==> config.mk <==
export PLATFORM = asap7
export DESIGN_NAME = oled_cmd_ctrl
export DESIGN_NICKNAME = d
export VERILOG_FILES = /design/src/rtl/oled_pkg.sv /design/src/rtl/oled_addr_gen.sv /design/src/rtl/oled_cmd_ctrl.sv
export SDC_FILE = /design/constraint.sdc
export NUM_CORES = 1
export LEC_CHECK = 0
export BUFFER_PORTS_ARGS = -buffer_cell BUFx4_ASAP7_75t_R
export CAP_MARGIN = 10
export CORE_UTILIZATION = 60
export CORNER = BC
export DETAILED_ROUTE_END_ITERATION = 7
export PLACE_DENSITY = 0.82
export RECOVER_POWER = 25
export SETUP_SLACK_MARGIN = 40.0
export SLEW_MARGIN = 10
export SYNTH_ARGS = -nofsm -noshare
export SYNTH_HDL_FRONTEND = slang
export SYNTH_SLANG_ARGS = --single-unit
==> constraint.sdc <==
# times in ps, capacitances in fF
create_clock -name clk_oled -period 383 [get_ports clk_oled]
set_clock_uncertainty 20 [all_clocks]
set_input_delay 57.45 -clock clk_oled [delete_from_list [all_inputs] [get_ports clk_oled]]
set_output_delay 57.45 -clock clk_oled [all_outputs]
set_load 1 [all_outputs]
==> src/rtl/oled_pkg.sv <==
// Shared definitions for the OLED command controller: opcodes, FSM states, address modes.
// Latency: n/a (package only).
// Backpressure: n/a; the controller accepts one byte per cycle and has no ready signal.
// Optional feature macro OLED_ADDR_MODES_EN selects vertical/page addressing in the users of this package.
package oled_pkg;

    localparam logic [7:0] OP_DISP_OFF  = 8'hAE;
    localparam logic [7:0] OP_DISP_ON   = 8'hAF;
    localparam logic [7:0] OP_INV_OFF   = 8'hA6;
    localparam logic [7:0] OP_INV_ON    = 8'hA7;
    localparam logic [7:0] OP_CONTRAST  = 8'h81;
    localparam logic [7:0] OP_MEM_MODE  = 8'h20;
    localparam logic [7:0] OP_COL_ADDR  = 8'h21;
    localparam logic [7:0] OP_PAGE_ADDR = 8'h22;
    localparam logic [7:0] OP_MUX_RATIO = 8'hA8;
    localparam logic [7:0] OP_DISP_OFS  = 8'hD3;
    localparam logic [7:0] OP_CLK_DIV   = 8'hD5;
    localparam logic [7:0] OP_PRECHARGE = 8'hD9;
    localparam logic [7:0] OP_COM_PINS  = 8'hDA;
    localparam logic [7:0] OP_VCOMH     = 8'hDB;
    localparam logic [7:0] OP_CHG_PUMP  = 8'h8D;

    typedef enum logic [1:0] {
        ST_CMD  = 2'd0,
        ST_ARG1 = 2'd1,
        ST_ARG2 = 2'd2
    } state_t;

    typedef enum logic [1:0] {
        MODE_HORIZ = 2'd0,
        MODE_VERT  = 2'd1,
        MODE_PAGE  = 2'd2
    } mode_t;

    // Opcodes that are followed by at least one argument byte.
    function automatic logic takes_arg(input logic [7:0] op);
        case (op)
            OP_CONTRAST, OP_MEM_MODE, OP_COL_ADDR, OP_PAGE_ADDR,
            OP_MUX_RATIO, OP_DISP_OFS, OP_CLK_DIV, OP_PRECHARGE,
            OP_COM_PINS, OP_VCOMH, OP_CHG_PUMP: takes_arg = 1'b1;
            default:                            takes_arg = 1'b0;
        endcase
    endfunction

    // The reserved mode encoding 3 behaves as horizontal.
    function automatic mode_t decode_mode(input logic [1:0] arg);
        case (arg)
            2'd1:    decode_mode = MODE_VERT;
            2'd2:    decode_mode = MODE_PAGE;
            default: decode_mode = MODE_HORIZ;
        endcase
    endfunction

endpackage

==> src/rtl/oled_addr_gen.sv <==
// Framebuffer position/window registers and the post-write advance logic.
// Latency: all loads and advances take effect on the clock edge of the requesting strobe.
// Backpressure: none; a strobe may arrive every cycle.
// Ports: clk_oled/reset; adv_i (advance after a write); col_win_i/page_win_i load a window
// from win_start_i/win_end_i; mode_ld_i/mode_i, pg_set_i, col_lo_i, col_hi_i, nib_i drive the
// optional addressing modes (macro OLED_ADDR_MODES_EN); col_o/page_o/mode_o report current state.
module oled_addr_gen
    import oled_pkg::*;
#(
    parameter int COLS  = 128,
    parameter int PAGES = 8
) (
    input  logic       clk_oled,
    input  logic       reset,
    input  logic       adv_i,
    input  logic       col_win_i,
    input  logic       page_win_i,
    input  logic [6:0] win_start_i,
    input  logic [6:0] win_end_i,
    input  logic       mode_ld_i,
    input  logic [1:0] mode_i,
    input  logic       pg_set_i,
    input  logic       col_lo_i,
    input  logic       col_hi_i,
    input  logic [3:0] nib_i,
    output logic [6:0] col_o,
    output logic [2:0] page_o,
    output logic [1:0] mode_o
);

    localparam logic [6:0] COL_LAST  = 7'(COLS - 1);
    localparam logic [2:0] PAGE_LAST = 3'(PAGES - 1);

    logic [6:0] col_q, col_d, col_start_q, col_start_d, col_end_q, col_end_d;
    logic [2:0] page_q, page_d, page_start_q, page_start_d, page_end_q, page_end_d;
    logic [6:0] col_nxt;
    logic [2:0] page_nxt;
    logic       col_at_end, page_at_end;
    mode_t      mode_cur;

`ifdef OLED_ADDR_MODES_EN
    mode_t mode_q, mode_d;
    assign mode_cur = mode_q;
`else
    // Without the optional modes the addressing is permanently horizontal.
    logic unused_cfg;
    assign mode_cur   = MODE_HORIZ;
    assign unused_cfg = ^{mode_ld_i, mode_i, pg_set_i, col_lo_i, col_hi_i, nib_i};
`endif

    assign col_at_end  = (col_q == col_end_q);
    assign page_at_end = (page_q == page_end_q);
    assign col_nxt     = col_at_end  ? col_start_q  : col_q + 7'd1;
    assign page_nxt    = page_at_end ? page_start_q : page_q + 3'd1;

    always_comb begin
        col_d        = col_q;
        page_d       = page_q;
        col_start_d  = col_start_q;
        col_end_d    = col_end_q;
        page_start_d = page_start_q;
        page_end_d   = page_end_q;
`ifdef OLED_ADDR_MODES_EN
        mode_d       = mode_q;
`endif
        if (adv_i) begin
            case (mode_cur)
                MODE_VERT: begin
                    page_d = page_nxt;
                    if (page_at_end) col_d = col_nxt;
                end
                MODE_PAGE: col_d = col_nxt;
                default: begin
                    col_d = col_nxt;
                    if (col_at_end) page_d = page_nxt;
                end
            endcase
        end
        // A written end below the start collapses the window to the start value.
        if (col_win_i) begin
            col_start_d = win_start_i;
            col_end_d   = (win_end_i < win_start_i) ? win_start_i : win_end_i;
            col_d       = win_start_i;
        end
        if (page_win_i) begin
            page_start_d = win_start_i[2:0];
            page_end_d   = (win_end_i[2:0] < win_start_i[2:0]) ? win_start_i[2:0] : win_end_i[2:0];
            page_d       = win_start_i[2:0];
        end
`ifdef OLED_ADDR_MODES_EN
        if (mode_ld_i) mode_d      = decode_mode(mode_i);
        if (pg_set_i)  page_d      = nib_i[2:0];
        if (col_lo_i)  col_d[3:0]  = nib_i;
        if (col_hi_i)  col_d[6:4]  = nib_i[2:0];
`endif
    end

    always_ff @(posedge clk_oled or posedge reset) begin
        if (reset) begin
            col_q        <= 7'd0;
            page_q       <= 3'd0;
            col_start_q  <= 7'd0;
            col_end_q    <= COL_LAST;
            page_start_q <= 3'd0;
            page_end_q   <= PAGE_LAST;
`ifdef OLED_ADDR_MODES_EN
            mode_q       <= MODE_HORIZ;
`endif
        end else begin
            col_q        <= col_d;
            page_q       <= page_d;
            col_start_q  <= col_start_d;
            col_end_q    <= col_end_d;
            page_start_q <= page_start_d;
            page_end_q   <= page_end_d;
`ifdef OLED_ADDR_MODES_EN
            mode_q       <= mode_d;
`endif
        end
    end

    assign col_o  = col_q;
    assign page_o = page_q;
    assign mode_o = mode_cur;

endmodule

==> src/rtl/oled_cmd_ctrl.sv <==
// OLED SPI byte decoder: command FSM (CMD/ARG1/ARG2), panel config registers, framebuffer writes.
// Latency: config changes and the wr_en strobe appear one cycle after the byte strobe.
// Backpressure: none; byte_valid may be asserted every cycle without loss.
// Ports: clk_oled/reset (async active-high); byte_valid/byte_dc/byte_data from the SPI deserializer;
// wr_en/wr_addr {page,col}/wr_data to the framebuffer; display_on/invert_video/contrast config.
// Macro OLED_ADDR_MODES_EN enables vertical and page addressing plus the page-mode commands.
module oled_cmd_ctrl
    import oled_pkg::*;
#(
    parameter int COLS  = 128,
    parameter int PAGES = 8
) (
    input  logic       clk_oled,
    input  logic       reset,
    input  logic       byte_valid,
    input  logic       byte_dc,
    input  logic [7:0] byte_data,
    output logic       wr_en,
    output logic [9:0] wr_addr,
    output logic [7:0] wr_data,
    output logic       display_on,
    output logic       invert_video,
    output logic [7:0] contrast
);

    state_t     state_q;
    logic [7:0] op_q;
    logic [6:0] arg1_q;
    logic       wr_en_q, disp_q, inv_q;
    logic [9:0] wr_addr_q;
    logic [7:0] wr_data_q, contrast_q;

    logic       cmd_stb, data_stb;
    logic       col_win, page_win, mode_ld, pg_set, col_lo, col_hi;
    logic [6:0] gen_col;
    logic [2:0] gen_page;
    logic [1:0] gen_mode;

    assign cmd_stb  = byte_valid & ~byte_dc;
    assign data_stb = byte_valid & byte_dc;

    // Window loads complete on the second argument; the first is held in arg1_q.
    assign col_win  = cmd_stb && (state_q == ST_ARG2) && (op_q == OP_COL_ADDR);
    assign page_win = cmd_stb && (state_q == ST_ARG2) && (op_q == OP_PAGE_ADDR);

`ifdef OLED_ADDR_MODES_EN
    logic in_page_cmd;
    assign in_page_cmd = cmd_stb && (state_q == ST_CMD) && (gen_mode == MODE_PAGE);
    assign mode_ld     = cmd_stb && (state_q == ST_ARG1) && (op_q == OP_MEM_MODE);
    assign pg_set      = in_page_cmd && (byte_data[7:3] == 5'b10110);
    assign col_lo      = in_page_cmd && (byte_data[7:4] == 4'h0);
    assign col_hi      = in_page_cmd && (byte_data[7:3] == 5'b00010);
`else
    logic unused_mode;
    assign mode_ld     = 1'b0;
    assign pg_set      = 1'b0;
    assign col_lo      = 1'b0;
    assign col_hi      = 1'b0;
    assign unused_mode = ^gen_mode;
`endif

    oled_addr_gen #(
        .COLS  (COLS),
        .PAGES (PAGES)
    ) u_addr_gen (
        .clk_oled    (clk_oled),
        .reset       (reset),
        .adv_i       (data_stb),
        .col_win_i   (col_win),
        .page_win_i  (page_win),
        .win_start_i (arg1_q),
        .win_end_i   (byte_data[6:0]),
        .mode_ld_i   (mode_ld),
        .mode_i      (byte_data[1:0]),
        .pg_set_i    (pg_set),
        .col_lo_i    (col_lo),
        .col_hi_i    (col_hi),
        .nib_i       (byte_data[3:0]),
        .col_o       (gen_col),
        .page_o      (gen_page),
        .mode_o      (gen_mode)
    );

    always_ff @(posedge clk_oled or posedge reset) begin
        if (reset) begin
            state_q    <= ST_CMD;
            op_q       <= 8'h00;
            arg1_q     <= 7'd0;
            wr_en_q    <= 1'b0;
            wr_addr_q  <= 10'd0;
            wr_data_q  <= 8'h00;
            disp_q     <= 1'b0;
            inv_q      <= 1'b0;
            contrast_q <= 8'h7F;
        end else begin
            wr_en_q <= 1'b0;
            if (data_stb) begin
                // Data always wins: any pending argument sequence is dropped.
                state_q   <= ST_CMD;
                wr_en_q   <= 1'b1;
                wr_addr_q <= {gen_page, gen_col};
                wr_data_q <= byte_data;
            end else if (cmd_stb) begin
                case (state_q)
                    ST_CMD: begin
                        case (byte_data)
                            OP_DISP_OFF: disp_q <= 1'b0;
                            OP_DISP_ON:  disp_q <= 1'b1;
                            OP_INV_OFF:  inv_q  <= 1'b0;
                            OP_INV_ON:   inv_q  <= 1'b1;
                            default: begin
                                if (takes_arg(byte_data)) begin
                                    op_q    <= byte_data;
                                    state_q <= ST_ARG1;
                                end
                            end
                        endcase
                    end
                    ST_ARG1: begin
                        if (op_q == OP_CONTRAST) contrast_q <= byte_data;
                        if (op_q == OP_COL_ADDR || op_q == OP_PAGE_ADDR) begin
                            arg1_q  <= byte_data[6:0];
                            state_q <= ST_ARG2;
                        end else begin
                            state_q <= ST_CMD;
                        end
                    end
                    default: state_q <= ST_CMD;
                endcase
            end
        end
    end

    assign wr_en        = wr_en_q;
    assign wr_addr      = wr_addr_q;
    assign wr_data      = wr_data_q;
    assign display_on   = disp_q;
    assign invert_video = inv_q;
    assign contrast     = contrast_q;

endmodule

==> asap7_excerpts/config.mk <==
# From asap7/config.mk (excerpt)
# The design's config.mk overrides what is set with ?=.
export DONT_USE_CELLS          = *x1p*_ASAP7* *xp*_ASAP7*
export DONT_USE_CELLS          += SDF* ICG*
export IO_PLACER_H             ?= M4
export IO_PLACER_V             ?= M5
export MIN_ROUTING_LAYER       ?= M2
export MIN_CLK_ROUTING_LAYER   ?= M4
export MAX_ROUTING_LAYER       ?= M7
==> asap7_excerpts/tech.lef <==
# From asap7/lef/asap7_tech_1x_201209.lef (excerpt)
LAYER M2
  TYPE ROUTING ;
  DIRECTION HORIZONTAL ;
  WIDTH 0.018 ;
  PITCH 0.045 0.036 ;
END M2
LAYER M3
  TYPE ROUTING ;
  DIRECTION VERTICAL ;
  PITCH 0.036 ;
  WIDTH 0.018 ;
END M3
LAYER M4
  TYPE ROUTING ;
  DIRECTION HORIZONTAL ;
  PITCH 0.048 ;
  WIDTH 0.024 ;
END M4
LAYER M5
  TYPE ROUTING ;
  DIRECTION VERTICAL ;
  PITCH 0.048 ;
  WIDTH 0.024 ;
END M5
LAYER M6
  TYPE ROUTING ;
  DIRECTION HORIZONTAL ;
  PITCH 0.064 ;
  WIDTH 0.032 ;
END M6
LAYER M7
  TYPE ROUTING ;
  DIRECTION VERTICAL ;
  PITCH 0.064 ;
  WIDTH 0.032 ;
  TYPE ROUTING ;
  DIRECTION VERTICAL ;
END M7
# From asap7/lef/asap7sc7p5t_28_R_1x_220121a.lef (excerpt)
SITE asap7sc7p5t
  CLASS CORE ;
  SIZE 0.054 BY 0.270 ;
END asap7sc7p5t
==> asap7_excerpts/setRC.tcl <==
# From asap7/setRC.tcl (excerpt)
# Resistance in kohm and capacitance in fF, per um of wire. Final timing uses extracted values instead.
set_layer_rc -layer M2 -resistance 4.62311E-02 -capacitance 1.84542E-01
set_layer_rc -layer M3 -resistance 3.63251E-02 -capacitance 1.53955E-01
set_layer_rc -layer M4 -resistance 2.03083E-02 -capacitance 1.89434E-01
set_layer_rc -layer M5 -resistance 1.93005E-02 -capacitance 1.71593E-01
set_layer_rc -layer M6 -resistance 1.18619E-02 -capacitance 1.76146E-01
set_layer_rc -layer M7 -resistance 1.25311E-02 -capacitance 1.47030E-01
set_wire_rc -signal -resistance 3.23151E-02 -capacitance 1.73323E-01
set_wire_rc -clock -resistance 5.13971E-02 -capacitance 1.44549E-01
==> asap7_excerpts/cells.lib <==
/* Parts of the Liberty data used for synthesis and timing (excerpt, values as in the source). It
   holds, for a selection of cell families, the type with the most instances after synthesis of run
   1. It also covers part of the worst setup path after synthesis of run 1. Some of that path's arcs
   have their delay table, with only the index points near the path's slews and loads. Where several
   tables fit an arc's edges, the slowest sets its delay; tables that set no delay on this path are
   left out. All files have the units and conditions of the first. Everything else is left out. */
/* asap7/lib/NLDM/asap7sc7p5t_AO_RVT_FF_nldm_211120.lib.gz */
library (asap7sc7p5t_AO_RVT_FF_nldm_211120) {
  delay_model : table_lookup;
  capacitive_load_unit (1,ff);
  leakage_power_unit : "1pW";
  time_unit : "1ps";
  voltage_unit : "1V";
  nom_temperature : 0;
  nom_voltage : 0.77;
  operating_conditions (PVT_0P77V_0C) {
    process : 1;
    temperature : 0;
    voltage : 0.77;
  }
  lu_table_template (delay_template_7x7_x1) {
    variable_1 : input_net_transition;
    variable_2 : total_output_net_capacitance;
  }
  cell (AO21x1_ASAP7_75t_R) {
    area : 0.08748;
    pin (Y) {
      direction : output;
      function : "(A1 * A2) + (B)";
      timing () {
        related_pin : "A2";
        timing_sense : positive_unate;
        timing_type : combinational;
        cell_rise (delay_template_7x7_x1) {
          index_1 ("40, 80");
          index_2 ("0.72, 1.44");
          values ( \
            "18.6427, 20.9522", \
            "22.2918, 24.644" \
          );
        }
      }
    }
    pin (A1) {
      direction : input;
      capacitance : 0.620008;
      rise_capacitance : 0.620008;
      fall_capacitance : 0.611597;
    }
    pin (A2) {
      direction : input;
      capacitance : 0.634173;
      rise_capacitance : 0.634173;
      fall_capacitance : 0.634001;
    }
    pin (B) {
      direction : input;
      capacitance : 0.634463;
      rise_capacitance : 0.626818;
      fall_capacitance : 0.634463;
    }
  }
}
/* asap7/lib/NLDM/asap7sc7p5t_INVBUF_RVT_FF_nldm_220122.lib.gz */
library (asap7sc7p5t_INVBUF_RVT_FF_nldm_211120) {
  lu_table_template (delay_template_7x7_x1) {
    variable_1 : input_net_transition;
    variable_2 : total_output_net_capacitance;
  }
  cell (BUFx6f_ASAP7_75t_R) {
    area : 0.1458;
    pin (Y) {
      direction : output;
      function : "A";
      timing () {
        related_pin : "A";
        timing_sense : positive_unate;
        timing_type : combinational;
        cell_fall (delay_template_7x7_x1) {
          index_1 ("5, 10, 20, 40");
          index_2 ("2.88, 5.76, 11.52");
          values ( \
            "11.6621, 13.293, 16.0337", \
            "13.3651, 14.9841, 17.745", \
            "16.4406, 18.0847, 20.795", \
            "20.8547, 22.59, 25.426" \
          );
        }
      }
    }
    pin (A) {
      direction : input;
      capacitance : 1.33316;
      rise_capacitance : 1.33316;
      fall_capacitance : 1.32962;
    }
  }
  cell (INVx1_ASAP7_75t_R) {
    area : 0.04374;
    leakage_power () {
      value : 32.6162;
    }
    pin (Y) {
      direction : output;
      function : "!A";
    }
    pin (A) {
      direction : input;
      capacitance : 0.683716;
      rise_capacitance : 0.683678;
      fall_capacitance : 0.683716;
    }
  }
}
/* asap7/lib/NLDM/asap7sc7p5t_OA_RVT_FF_nldm_211120.lib.gz */
library (asap7sc7p5t_OA_RVT_FF_nldm_211120) {
  lu_table_template (delay_template_7x7_x1) {
    variable_1 : input_net_transition;
    variable_2 : total_output_net_capacitance;
  }
  cell (OA21x2_ASAP7_75t_R) {
    area : 0.10206;
    leakage_power () {
      value : 118.393;
    }
    pin (Y) {
      direction : output;
      function : "(A1 * B) + (A2 * B)";
    }
    pin (A1) {
      direction : input;
      capacitance : 0.618357;
      rise_capacitance : 0.61012;
      fall_capacitance : 0.618357;
    }
    pin (A2) {
      direction : input;
      capacitance : 0.64849;
      rise_capacitance : 0.64849;
      fall_capacitance : 0.648421;
    }
    pin (B) {
      direction : input;
      capacitance : 0.636321;
      rise_capacitance : 0.636321;
      fall_capacitance : 0.629252;
    }
  }
  cell (OAI21x1_ASAP7_75t_R) {
    area : 0.11664;
    pin (Y) {
      direction : output;
      function : "(!A1 * !A2) + (!B)";
      timing () {
        related_pin : "A1";
        timing_sense : negative_unate;
        timing_type : combinational;
        cell_rise (delay_template_7x7_x1) {
          index_1 ("5, 10");
          index_2 ("5.76, 11.52");
          values ( \
            "20.5936, 35.1885", \
            "22.0504, 36.7651" \
          );
        }
      }
    }
    pin (A1) {
      direction : input;
      capacitance : 1.23921;
      rise_capacitance : 1.23921;
      fall_capacitance : 1.22492;
    }
    pin (A2) {
      direction : input;
      capacitance : 1.07892;
      rise_capacitance : 1.07761;
      fall_capacitance : 1.07892;
    }
    pin (B) {
      direction : input;
      capacitance : 1.37889;
      rise_capacitance : 1.37827;
      fall_capacitance : 1.37889;
    }
  }
}
/* asap7/lib/NLDM/asap7sc7p5t_SIMPLE_RVT_FF_nldm_211120.lib.gz */
library (asap7sc7p5t_SIMPLE_RVT_FF_nldm_250407) {
  lu_table_template (delay_template_7x7) {
    variable_1 : input_net_transition;
    variable_2 : total_output_net_capacitance;
  }
  cell (AND3x1_ASAP7_75t_R) {
    area : 0.08748;
    pin (Y) {
      direction : output;
      function : "(A * B * C)";
      timing () {
        related_pin : "C";
        timing_sense : positive_unate;
        timing_type : combinational;
        cell_fall (delay_template_7x7) {
          index_1 ("10, 20");
          index_2 ("0.72, 1.44");
          values ( \
            "13.1027, 15.0537", \
            "15.9746, 17.9579" \
          );
        }
      }
    }
    pin (A) {
      direction : input;
      capacitance : 0.653322;
      rise_capacitance : 0.652422;
      fall_capacitance : 0.653322;
    }
    pin (B) {
      direction : input;
      capacitance : 0.612447;
      rise_capacitance : 0.612447;
      fall_capacitance : 0.601276;
    }
    pin (C) {
      direction : input;
      capacitance : 0.645417;
      rise_capacitance : 0.645417;
      fall_capacitance : 0.633478;
    }
  }
  cell (NAND2x1_ASAP7_75t_R) {
    area : 0.08748;
    cell_leakage_power : 73.0228;
    leakage_power () {
      value : 73.0228;
    }
    pin (Y) {
      direction : output;
      function : "(!A) + (!B)";
    }
    pin (A) {
      direction : input;
      capacitance : 1.07898;
      rise_capacitance : 1.07898;
      fall_capacitance : 1.04531;
    }
    pin (B) {
      direction : input;
      capacitance : 1.08055;
      rise_capacitance : 1.07894;
      fall_capacitance : 1.08055;
    }
  }
  cell (XOR2x1_ASAP7_75t_R) {
    area : 0.17496;
    pin (Y) {
      direction : output;
      function : "(A * !B) + (!A * B)";
      timing () {
        related_pin : "B";
        timing_sense : positive_unate;
        timing_type : combinational;
        when : "!A";
        cell_fall (delay_template_7x7) {
          index_1 ("5, 10, 20");
          index_2 ("1.44, 2.88, 5.76");
          values ( \
            "17.2059, 19.5732, 23.5604", \
            "18.6277, 20.9969, 25.0032", \
            "21.6601, 24.0273, 28.0597" \
          );
        }
      }
    }
    pin (A) {
      direction : input;
      capacitance : 1.70045;
      rise_capacitance : 1.70045;
      fall_capacitance : 1.6877;
    }
    pin (B) {
      direction : input;
      capacitance : 1.69692;
      rise_capacitance : 1.69692;
      fall_capacitance : 1.63552;
    }
  }
}
/* asap7/lib/NLDM/asap7sc7p5t_SEQ_RVT_FF_nldm_220123.lib */
library (asap7sc7p5t_SEQ_RVT_FF_nldm_220123) {
  cell (DFFASRHQNx1_ASAP7_75t_R) {
    area : 0.37908;
    leakage_power () {
      value : 190.671;
    }
    pin (QN) {
      direction : output;
      function : "IQN";
    }
    pin (CLK) {
      direction : input;
      capacitance : 0.503152;
      rise_capacitance : 0.503152;
      fall_capacitance : 0.502958;
    }
    pin (D) {
      direction : input;
      capacitance : 0.623429;
      rise_capacitance : 0.623429;
      fall_capacitance : 0.620511;
    }
    pin (RESETN) {
      direction : input;
      capacitance : 0.802909;
      rise_capacitance : 0.802909;
      fall_capacitance : 0.800303;
    }
    pin (SETN) {
      direction : input;
      capacitance : 1.16446;
      rise_capacitance : 1.16211;
      fall_capacitance : 1.16446;
    }
    ff (IQN,IQNN) {
      clear : "!SETN";
      clocked_on : "CLK";
      next_state : "!D";
      preset : "!RESETN";
    }
  }
}
The excerpt's cells in the synthesized netlist of run 1:

Instances and area
* DFFASRHQNx1: number 76, area 28.810 um2
* INVx1: number 64, area 2.799 um2
* NAND2x1: number 44, area 3.849 um2
* OA21x2: number 41, area 4.184 um2
* AO21x1: number 28, area 2.449 um2
* AND3x1: number 23, area 2.012 um2
* OAI21x1: number 8, area 0.933 um2
* BUFx6f: number 3, area 0.437 um2
* XOR2x1: number 2, area 0.350 um2
* types not in the excerpt (25): number 138, area 15.134 um2
* all cells: number 427, area 60.959 um2

Slew, load and delay along the worst setup path after synthesis of run 1:

Ideal clock, no wire load.

* kind: input port to flip-flop
* arrival at the input port: 57.4 ps

Arcs
* BUFx6f: pins A to Y, transitions fall to fall, slew at the input 0.0 ps, fanout 10, load capacitance 8.59 fF, arc delay 12.9 ps
* XOR2x1: pins B to Y, transitions fall to fall, slew at the input 10.7 ps, fanout 2, load capacitance 1.99 fF, arc delay 19.7 ps
* AND3x1: pins C to Y, transitions fall to fall, slew at the input 14.6 ps, fanout 1, load capacitance 0.54 fF, arc delay 13.9 ps
* OA211x2: pins A1 to Y, transitions fall to fall, slew at the input 5.5 ps, fanout 1, load capacitance 0.54 fF, arc delay 20.7 ps
* OA211x2: pins A1 to Y, transitions fall to fall, slew at the input 9.0 ps, fanout 1, load capacitance 1.33 fF, arc delay 23.0 ps
* BUFx6f: pins A to Y, transitions fall to fall, slew at the input 11.0 ps, fanout 8, load capacitance 5.01 fF, arc delay 14.9 ps
* OAI21x1: pins A1 to Y, transitions fall to rise, slew at the input 7.7 ps, fanout 9, load capacitance 8.27 fF, arc delay 27.8 ps
* AO21x1: pins A2 to Y, transitions rise to rise, slew at the input 54.3 ps, fanout 1, load capacitance 0.62 fF, arc delay 19.6 ps

* arrival time: 210.0 ps
* data required time: 348.2 ps
* slack: 138.2 ps

==> results of run 1 <==
==> metal layers <==
layer | wire length [um] | track usage | up-vias
M6 | 0 | 0 | 0
M1 | - | - | 1557
M5 | 35 | 0.0324 | 0
M4 | 120 | 0.0281 | 39
M3 | 553 | 0.189 | 305
M7 | 0 | 0 | -
M2 | 377 | 0.214 | 2373
==> layout make-up <==
class	count	area (um^2)	share of cell area
sequential	76	28.8	0.411
multi-input combinational	259	27.0	0.385
timing repair buffer	46	4.58	0.0653
tie	76	3.32	0.0474
inverter	65	2.86	0.0408
tap	74	2.16	0.0308
clock buffer	14	1.33	0.0189
clock inverter	1	0.0729	0.00104
==> timing repair <==
action | CTS | global route
endpoints found under the hold margin | 2 | 0
hold buffers | 1 | 0
endpoints found under the setup margin | 0 | 0
==> metrics by stage <==
step / setup WS (ps) / instance area, um^2
3_3_place_gp: 95.8 / 68.7
6_report: 99.7 / 70.1
4_1_cts: 101 / 70.1
5_1_grt: 92.6 / 70.1
3_5_place_dp: 93.6 / 68.7
2_1_floorplan: 87.3 / 64.2
==> power by group <==
part           internal (uW)  switching, uW
clock network           74.3           98.7
logic                    153            104
registers                298           44.1
total                    525            247
==> registers in the layout, summed over array words and instances, names as in the netlist <==
name,flops
u_addr_gen.page_o,3
u_addr_gen.col_start_q,7
u_addr_gen.col_o,7
arg1_q,7
wr_data,8
display_on,1
state_q,2
wr_en,1
u_addr_gen.page_start_q,3
op_q,8
contrast,8
invert_video,1
u_addr_gen.page_end_q,3
wr_addr,10
u_addr_gen.col_end_q,7
==> cells in the mapped netlist <==
| cell type | count |
|---|---|
| OA211x2 | 18 |
| AND4x1 | 7 |
| OR3x1 | 13 |
| OA21x2 | 41 |
| XOR2x2 | 11 |
| BUFx3 | 5 |
| XOR2x1 | 2 |
| NOR3x1 | 1 |
| BUFx2 | 16 |
| AO32x1 | 1 |
| BUFx6f | 3 |
| NAND2x1 | 44 |
| NOR2x1 | 17 |
| AND5x1 | 3 |
| BUFx4f | 2 |
| AOI21x1 | 14 |
| INVx2 | 1 |
| OAI21x1 | 8 |
| AO21x2 | 1 |
| AND5x2 | 1 |
| DFFASRHQNx1 | 76 |
| AO22x1 | 1 |
| AO221x1 | 8 |
| AND2x2 | 3 |
| OAI22x1 | 1 |
| AOI22x1 | 2 |
| TIEHIx1 | 1 |
| INVx1 | 64 |
| MAJx2 | 1 |
| OR4x1 | 3 |
| AO21x1 | 28 |
| OR2x2 | 3 |
| XNOR2x2 | 4 |
| AND3x1 | 23 |
==> worst max-delay path: stages (launching register included) <==
cell and delay [ps]:
DFFASRHQNx1 62, XOR2x1 23, OR4x1 27, OR4x1 64, NOR2x1 34, OA211x2 27
AO21x2 12
==> logic make-up (layout without fill, tap and decap cells) <==
group	after synthesis	in the layout
compound gates	123	123
xor+xnor	17	17
fa+ha+maj	1	1
buf+inv	91	126
flops	76	76
other cells	1	76
simple gates	118	118
==> worst max path at each step <==
stage,endpoint,start,slack [ps]
floorplan,contrast[0],reset,87
global placement,u_addr_gen.col_o[6],byte_valid,96
detailed placement,u_addr_gen.col_o[6],byte_valid,94
CTS,u_addr_gen.page_o[2],u_addr_gen.col_o[1],101
global route,u_addr_gen.page_o[2],u_addr_gen.col_o[1],93
finish,u_addr_gen.page_o[2],u_addr_gen.col_o[1],100
==> cells in the final DEF, fill, tap and decap left out, drive strengths merged, types with 4 or more instances in the layout <==
cell,Yosys,routed
NAND2,44,44
XOR2,13,13
XNOR2,4,4
OA21,41,41
BUF,26,60
AND4,7,7
DFFASRHQN,76,76
OA211,18,18
AO21,29,29
AO221,8,8
INV,65,66
OAI21,8,8
NOR2,17,17
AND3,23,23
AOI21,14,14
TIEHI,1,76
OR3,13,13
AND5,4,4
==> qor.txt, run 1 <==
Synth cell types - 34
Deepest clock path buffer count - 2
Inserted Diodes - 0
Pre-antenna DRT Iters - 3
Critical path launch point type - flop
Core box area - 100 um^2
Synthesis warning total - 1
CP Class - reg2reg
Routed len/inst - 1.78 um
Adder-Cell Fraction of Synth Area - 0.00215
Sink Count - 76
Slew HR - -0.0609
PostCTS Resize Cnt - 0
Clock slew at reported path FFs - 26 ps
DR vias/cell - 7.00
Failing checks - max-capacitance violations, max-slew violations
Peak Freq - 3530 MHz
Clock Latency Late Sink - 47 ps
Area Overhead vs Synth - 15.0%
RSZ-0062 raised after global routing - no
Fin. max-slew vios - 47
Fin util - 0.699
Crit Reg-Reg Startpoint - u_addr_gen.col_o[1]
Vias in the first global route - 3744
# fillers - 518
Period Utilization, post-route - 0.740
R2r setup slk - 100 ps
Largest family of logic cells by synthesized area - compound AO/OA/AOI/OAI gates
Die Span Y - 12.1 um
Die X - 12.1 um
I/O pins - 41
XOR/XNOR Fraction of Synth Area - 0.0452
Worst Path Arrival - 298 ps
Setup TNS - 0 ps
CP Data Required Time - 398 ps
Post-Layout Cell Count - 611
Leading area contributor after synthesis - DFFASRHQNx1
Die Footprint - 146 um^2
Synth Cell Area - 61.0 um^2
Max-cap violation count - 1
Hold_sp - byte_data[7]
Final Power - 772 uW
Area share of the largest cell type after synthesis - 0.473
First-pass GRT wire length - 1.79 mm
Row cnt - 37
Root Driver - BUFx2
DP Cell Count - 595
DRC viols - 0
Final WL - 1.09 mm
Syn_area_per_cell - 0.143 um^2
Min Hold Slack - 11.5 ps
Compound-cell area share of the yosys netlist - 0.217
LEAKAGE - 0.0376 uW
Number of buffers created by CTS - 9
Worst R2R Path Depth - 6
Crit-path max FO - 16
CTS tree - built
Port Buffers - 40
Ranking of synthesized cells by area - DFFASRHQNx1 (47%), OA21x2 (6.9%), NAND2x1 (6.3%)
Minimum clock period after layout - 283 ps
Tightest Hold Check Type - in2reg
Post-CTS setup buffers - 0
Share of post-route cells with drive strength above 1 - 0.270
Worst setup EP type - flop
Seq/Total Area, Yosys - 0.473
Final net count - 545
Initial core utilization - 0.608
Post-route ant nets - 0
Hold EP - contrast[7]
Run status - finished, violations left
Routed vias - 4274
GP Congestion - 0.533
P per Cell Area - 11000 nW/um^2
Seq cells post-synth - 76
DP HPWL - 797 um
Cells after synthesis - 427
Reg2reg end - u_addr_gen.page_o[2]
# setup viols final - 0
Gr usage total - 0.0941
1st-iter DRT viols - 130
Worst Tran Pin Value - 339 ps
Hold Vio Cnt, Final - 0
Pin count of the biggest net entering global routing - 47
H-tree depth - 3
Global route overflow - 0
Max VDD drop - 0.00487 V
Simple-gate area share of the yosys netlist - 0.178
Hold Crit Depth - 2
(Power assumes the default switching activity.)
==> run 2: changes to the inputs <==
Settings changed: ABC_AREA set to 1, CORE_UTILIZATION 60 to 61, PLACE_DENSITY 0.82 to 0.83.
Clock period 383 ps to 281 ps, I/O delays scaled along.
==> run 2 against run 1 <==
Net effect:
- the flow now finishes without violations
- cell area rose by 12%
- global-route usage hardly changed
- first-iteration DRC count fell by 17%
- largest cell class is now multi-input gates
- highest routed layer unchanged
==> qor.txt, run 2 <==
Run status - completed
GRT Max-Usage Layer - M2
Worst setup EP type - flop
First-pass GRT wire length - 1.96 mm (+9.1%)
CP Data Required Time - 296 ps (-102 ps)
Synthesis warning total - 1 (unchanged)
GP Congestion - 0.547 (+2.7%)
R2r setup slk - 47 ps (-52 ps)
Synth cell types - 33 (-2.9%)
Final Power - 895 uW (+16%)
Slew HR - 0.324 (+0.385)
Minimum clock period after layout - 234 ps (-49.5 ps)
Ys async rst share - 1.00 (unchanged)
Deepest clock path buffer count - 2 (unchanged)
Worst R2R Path Depth - 6 (unchanged)
Hold Crit Depth - 2 (unchanged)
Final net count - 645 (+18%)
Setup TNS - 0 ps (unchanged)
Leading area contributor after synthesis - DFFASRHQNx1
Most frequent cells in the layout - INVx1 (83), DFFASRHQNx1 (76), TIEHIx1 (76)
DR vias/cell - 6.33 (-9.5%)
Placed Area - 76.6 um^2 (+12%)
FF+latch area - 28.8 um^2 (unchanged)
LEAKAGE - 0.0414 uW (+10%)
Number of buffers created by CTS - 9 (unchanged)
Area share of the largest cell type after synthesis - 0.419 (-0.0533)
Seq cells post-synth - 76 (unchanged)
Row cnt - 39 (+5.4%)
Final WL - 1.19 mm (+9.7%)
Port Buffers - 40 (unchanged)
# setup viols final - 0 (unchanged)
Die Span Y - 12.6 um (+4.4%)
CP Class - reg2reg
Peak Freq - 4280 MHz (+21%)
I/O pins - 41 (unchanged)
WL M2 - 426 um (+13%)
Fin. max-slew vios - 0 (-100%)
Post-Layout Cell Count - 716 (+17%)
1st-iter DRT viols - 108 (-17%)
Largest register FFs - 10 (unchanged)
Seq/Total Area, Yosys - 0.419 (-0.0533)
Area of the multi-input gates - 33.4 um^2 (+24%)
P per Cell Area - 11400 nW/um^2 (+3.5%)
M3 usage - 0.202 (+0.0128)
M2 usage - 0.210 (-0.00335)
Clock Latency Late Sink - 48 ps (about the same)
Syn_area_per_cell - 0.134 um^2 (-6.4%)
Hold_sp - byte_data[3]
Worst Tran Pin Value - 216 ps (-123 ps)
Crit Reg-Reg Startpoint - op_q[0]
Root Driver - BUFx2
Routed vias - 4534 (+6.1%)
Share of post-route cells with drive strength above 1 - 0.191 (-0.0788)
Final instance area - 78.5 um^2 (+12%)
H-tree depth - 3 (unchanged)
Critical path launch point type - flop
Initial core utilization - 0.617 (+0.00904)
Max-cap violation count - 0 (-1)
Tightest Hold Check Type - in2reg
Pre-antenna DRT Iters - 3 (unchanged)
DRC viols - 0 (unchanged)
DP HPWL - 905 um (+14%)
Post-route ant nets - 0 (unchanged)
RSZ-0062 raised after global routing - no
Count leader, synth - INVx1
Die Footprint - 159 um^2 (+9.0%)
Area Overhead vs Synth - 14.2%
Most common cell after layout, fill and taps aside - INVx1
Vias in the first global route - 4169 (+11%)
Gr usage total - 0.0937 (-0.000360)
DP Cell Count - 692 (+16%)
M3 Wirelength - 638 um (+15%)
Max VDD drop - 0.00740 V (+52%)
Reg2reg end - arg1_q[3]
# fillers - 622 (+20%)
Crit-path max FO - 15 (-1)
M4 Wirelength - 100 um (-17%)
Hold Vio Cnt, Final - 0 (unchanged)
Pin count of the biggest net entering global routing - 28 (-40%)
Top cells by count, synth - INVx1 (84), DFFASRHQNx1 (76), NAND2x1 (67)
Ranking of synthesized cells by area - DFFASRHQNx1 (42%), NAND2x1 (8.5%), NOR2x1 (7.9%)
Global route overflow - 0 (unchanged)
Synth Cell Area - 68.7 um^2 (+13%)
Inserted Diodes - 0 (unchanged)
Grt M4 use - 0.0195 (-0.00861)
Fin util - 0.704 (+0.00545)
Cells after synthesis - 514 (+20%)
Most used DFF post-synth - DFFASRHQNx1
Worst Path Arrival - 248 ps (-50 ps)
Period Utilization, post-route - 0.832 (+0.0923)
Die X - 12.6 um (+4.4%)
CTS tree - built
Routed len/inst - 1.66 um (-6.4%)
Clock slew at reported path FFs - 29 ps (+4 ps)
Hold EP - contrast[3]
Sink Count - 76 (unchanged)
Core box area - 111 um^2 (+11%)
==> run 2: per-stage QoR <==
stage               hold slack, ps  setup WS (ps)
floorplan                     18.3           74.8
global placement              19.7           33.4
detailed placement            20.0           29.8
CTS                         0.0791           48.7
global route                 0.551           40.1
finish                        2.95           47.2
==> run 2: worst max-delay path, cell delays in order, from the launching register on <==
cell,delay (ps)
DFFASRHQNx1,46
INVx2,12
AND4x1,41
NAND2x1,15
AO21x1,51
NOR2x1,15
AO21x1,14
==> run 2: how the worst max path moves through the flow <==
stage,endpoint,from,cells past startpoint
floorplan,u_addr_gen.page_o[0],state_q[1],8
global placement,u_addr_gen.col_end_q[6],byte_dc,8
detailed placement,u_addr_gen.col_end_q[6],byte_dc,8
CTS,u_addr_gen.page_o[1],u_addr_gen.col_o[4],7
global route,arg1_q[0],op_q[0],6
finish,arg1_q[3],op_q[0],6
==> run 2: logic make-up (layout without fill, tap and decap cells) <==
logic type	count (synthesis)	in the layout	share of synthesized area
other	1	76	0.000637
flip-flops	76	76	0.419
buffers and inverters	112	161	0.0946
AND/OR/NAND/NOR	184	184	0.254
XOR/XNOR	21	21	0.0494
AO/OA/AOI/OAI	120	120	0.182
==> run 2: per-layer routing <==
| metal | part of all wire | up-vias |
|---|---|---|
| M7 | 0 | - |
| M1 | - | 1762 |
| M5 | 0.021 | 0 |
| M2 | 0.36 | 2509 |
| M6 | 0 | 0 |
| M4 | 0.084 | 28 |
| M3 | 0.54 | 235 |
==> run 2: power by group <==
| part | internal [uW] | leakage (uW) | switching, uW |
|---|---|---|---|
| clock | 75.6 | 0.000897 | 151 |
| combinational | 134 | 0.0320 | 150 |
| sequential | 347 | 0.00845 | 35.9 |
==> run 2: repair_timing <==
action | in CTS | in global routing
hold buffers | 6 | 2
setup buffers | 0 | 0
gates resized for setup | 1 | 0
endpoints found under the setup margin | 13 | 0
endpoints found under the hold margin | 15 | 2
==> run 2: cell type report <==
class / count / area share
Tap cell: 78 / 0.0290
Multi-Input combinational cell: 325 / 0.425
Sequential cell: 76 / 0.367
Tie cell: 76 / 0.0424
Clock inverter: 5 / 0.00539
Timing Repair Buffer: 55 / 0.0669
Inverter: 90 / 0.0526
Clock buffer: 11 / 0.0115
==> run 3: changes to the inputs <==
Clock period 281 ps to 230 ps, I/O delays scaled along.
==> run 3 against run 2 <==
Net effect:
- cell count increased by 7.1%
- largest cell class unchanged
- cell area increased by 8.7%
- critical path depth increased by 2
- fmax increased by 13%
==> qor.txt, run 3 (synthesis gave the netlist of run 2 again) <==
Pin count of the biggest net entering global routing - 31 (+11%)
Die Span Y - 12.6 um (unchanged)
Hold Vio Cnt, Final - 0 (unchanged)
I/O pins - 41 (unchanged)
Worst R2R Path Depth - 8 (+2)
Critical path launch point type - flop
Worst setup endpoint - u_addr_gen.page_o[0]
Most frequent cells in the layout - INVx1 (77), DFFASRHQNx1 (76), TIEHIx1 (76)
Setup TNS - 0 ps (unchanged)
Clock Latency Late Sink - 49 ps (about the same)
Post-route ant nets - 0 (unchanged)
Die X - 12.6 um (unchanged)
GP Congestion - 0.549 (+0.26%)
Period Utilization, post-route - 0.898 (+0.0658)
Routed vias - 4785 (+5.5%)
Row cnt - 39 (unchanged)
Pint - 763 uW (+37%)
LEAKAGE - 0.0506 uW (+22%)
Max VDD drop - 0.00854 V (+15%)
Total net switching power - 418 uW (+24%)
Setup crit start - state_q[1]
Global route overflow - 0 (unchanged)
Final WL - 1.32 mm (+11%)
Gr usage total - 0.0997 (+0.00604)
CP Data Required Time - 245 ps (-51 ps)
Initial core utilization - 0.617 (unchanged)
Hold Crit Depth - 4 (+2)
Port Buffers - 40 (unchanged)
Reg2reg end - u_addr_gen.page_o[0]
DR vias/cell - 6.24 (-1.5%)
Run status - completed
First-pass GRT wire length - 2.09 mm (+6.6%)
H-tree depth - 3 (unchanged)
Fin. max-slew vios - 0 (unchanged)
Die Footprint - 159 um^2 (unchanged)
Max-cap violation count - 0 (unchanged)
Slew HR - 0.279 (-0.0450)
Worst Tran Pin Value - 231 ps (+14.4 ps)
# setup viols final - 0 (unchanged)
Largest register FFs - 10 (unchanged)
Hold_sp - byte_data[0]
R2r setup slk - 24 ps (-24 ps)
Post-Layout Cell Count - 767 (+7.1%)
Crit Reg-Reg Startpoint - state_q[1]
Root Driver - BUFx2
Net Sw Frac - 0.354 (-0.0236)
P per Cell Area - 13800 nW/um^2 (+21%)
DP Cell Count - 704 (+1.7%)
Clock slew at reported path FFs - 28 ps (-2 ps)
Deepest clock path buffer count - 2 (unchanged)
RSZ-0062 raised after global routing - yes
# fillers - 541 (-13%)
Worst setup EP type - flop
Pre-antenna DRT Iters - 4 (+1)
Most common cell after layout, fill and taps aside - INVx1
CTS tree - built
Vias in the first global route - 4484 (+7.6%)
Share of post-route cells with drive strength above 1 - 0.286 (+0.0947)
Sequential share of power - 0.393 (-0.035)
Core box area - 111 um^2 (unchanged)
Final net count - 697 (+8.1%)
DRC viols - 0 (unchanged)
CP Class - reg2reg
Number of buffers created by CTS - 9 (unchanged)
Minimum clock period after layout - 206 ps (-27.3 ps)
Routed len/inst - 1.72 um (+3.5%)
DP HPWL - 915 um (+1.1%)
Clk network pwr share - 0.268 (+0.014)
Combinational fraction of design power - 0.339 (+0.021)
1st-iter DRT viols - 80 (-26%)
Area Overhead vs Synth - 24.1%
Peak Freq - 4840 MHz (+13%)
Crit-path max FO - 6 (-9)
Tightest Hold Check Type - in2reg
Inserted Diodes - 0 (unchanged)
Sink Count - 76 (unchanged)
Worst Path Arrival - 221 ps (-27 ps)
-- run 3: power groups by stage --
stage | Combinational (uW) | Sequential, uW | Clock, uW
after floorplan | 282 | 475 | 0
after global placement | 345 | 480 | 0
after detailed placement | 350 | 481 | 0
after CTS | 382 | 464 | 318
after global routing | 420 | 467 | 334
final | 400 | 464 | 317
-- run 3: area by class of cell --
cell class,instances,area (um^2),share of cell area
inverter,90,4.27,0.0501
timing repair inverter,1,0.0729,0.000855
clock buffer,13,1.37,0.0161
sequential,76,28.8,0.338
multi-input combinational,325,34.5,0.405
clock inverter,2,0.175,0.00205
tie,76,3.32,0.0390
tap,78,2.27,0.0267
timing repair buffer,106,10.5,0.123
-- run 3: timing repair --
action                     CTS  global route
setup buffers               19            14
hold endpoints to repair    39             3
pin swaps                    4            12
gates resized for setup     16            30
cloned                       1             2
setup endpoints to repair   43            52
hold buffers                 9             3
-- run 3: metal layers --
layer	vias up	track usage	routed length [um]
M7	-	0	0
M6	0	0	0
M5	0	0.0227	29
M4	37	0.0306	119
M3	269	0.218	724
M2	2614	0.215	446
M1	1865	-	-
-- run 3: stage by stage --
stage	cell area [um^2]	util	hold slack, ps	setup slack (ps)	power, uW
5_1_grt	85.3	0.765	1.72	19.2	1220
4_1_cts	82.6	0.741	0.566	27.1	1160
6_report	85.3	0.765	4.91	23.5	1180
2_1_floorplan	72.7	-	18.3	26.2	757
3_5_place_dp	78.0	0.700	20.6	6.76	832
3_3_place_gp	78.0	0.700	19.7	12.1	825
-- run 3: worst max-delay path: stages (launching register included) --
cell	delay, ps
DFFASRHQNx1	50
INVx2	11
AND4x2	28
INVx2	11
NOR2x2	16
BUFx3	18
AND2x2	17
NOR2x1	11
OAI21x1	10
-- run 3: how the worst min path moves through the flow --
| stage | end |
|---|---|
| 4_1_cts | arg1_q[5] |
| 3_3_place_gp | u_addr_gen.page_start_q[1] |
| 5_1_grt | contrast[0] |
| 2_1_floorplan | u_addr_gen.page_start_q[1] |
| 6_report | u_addr_gen.col_end_q[0] |
| 3_5_place_dp | u_addr_gen.page_start_q[1] |
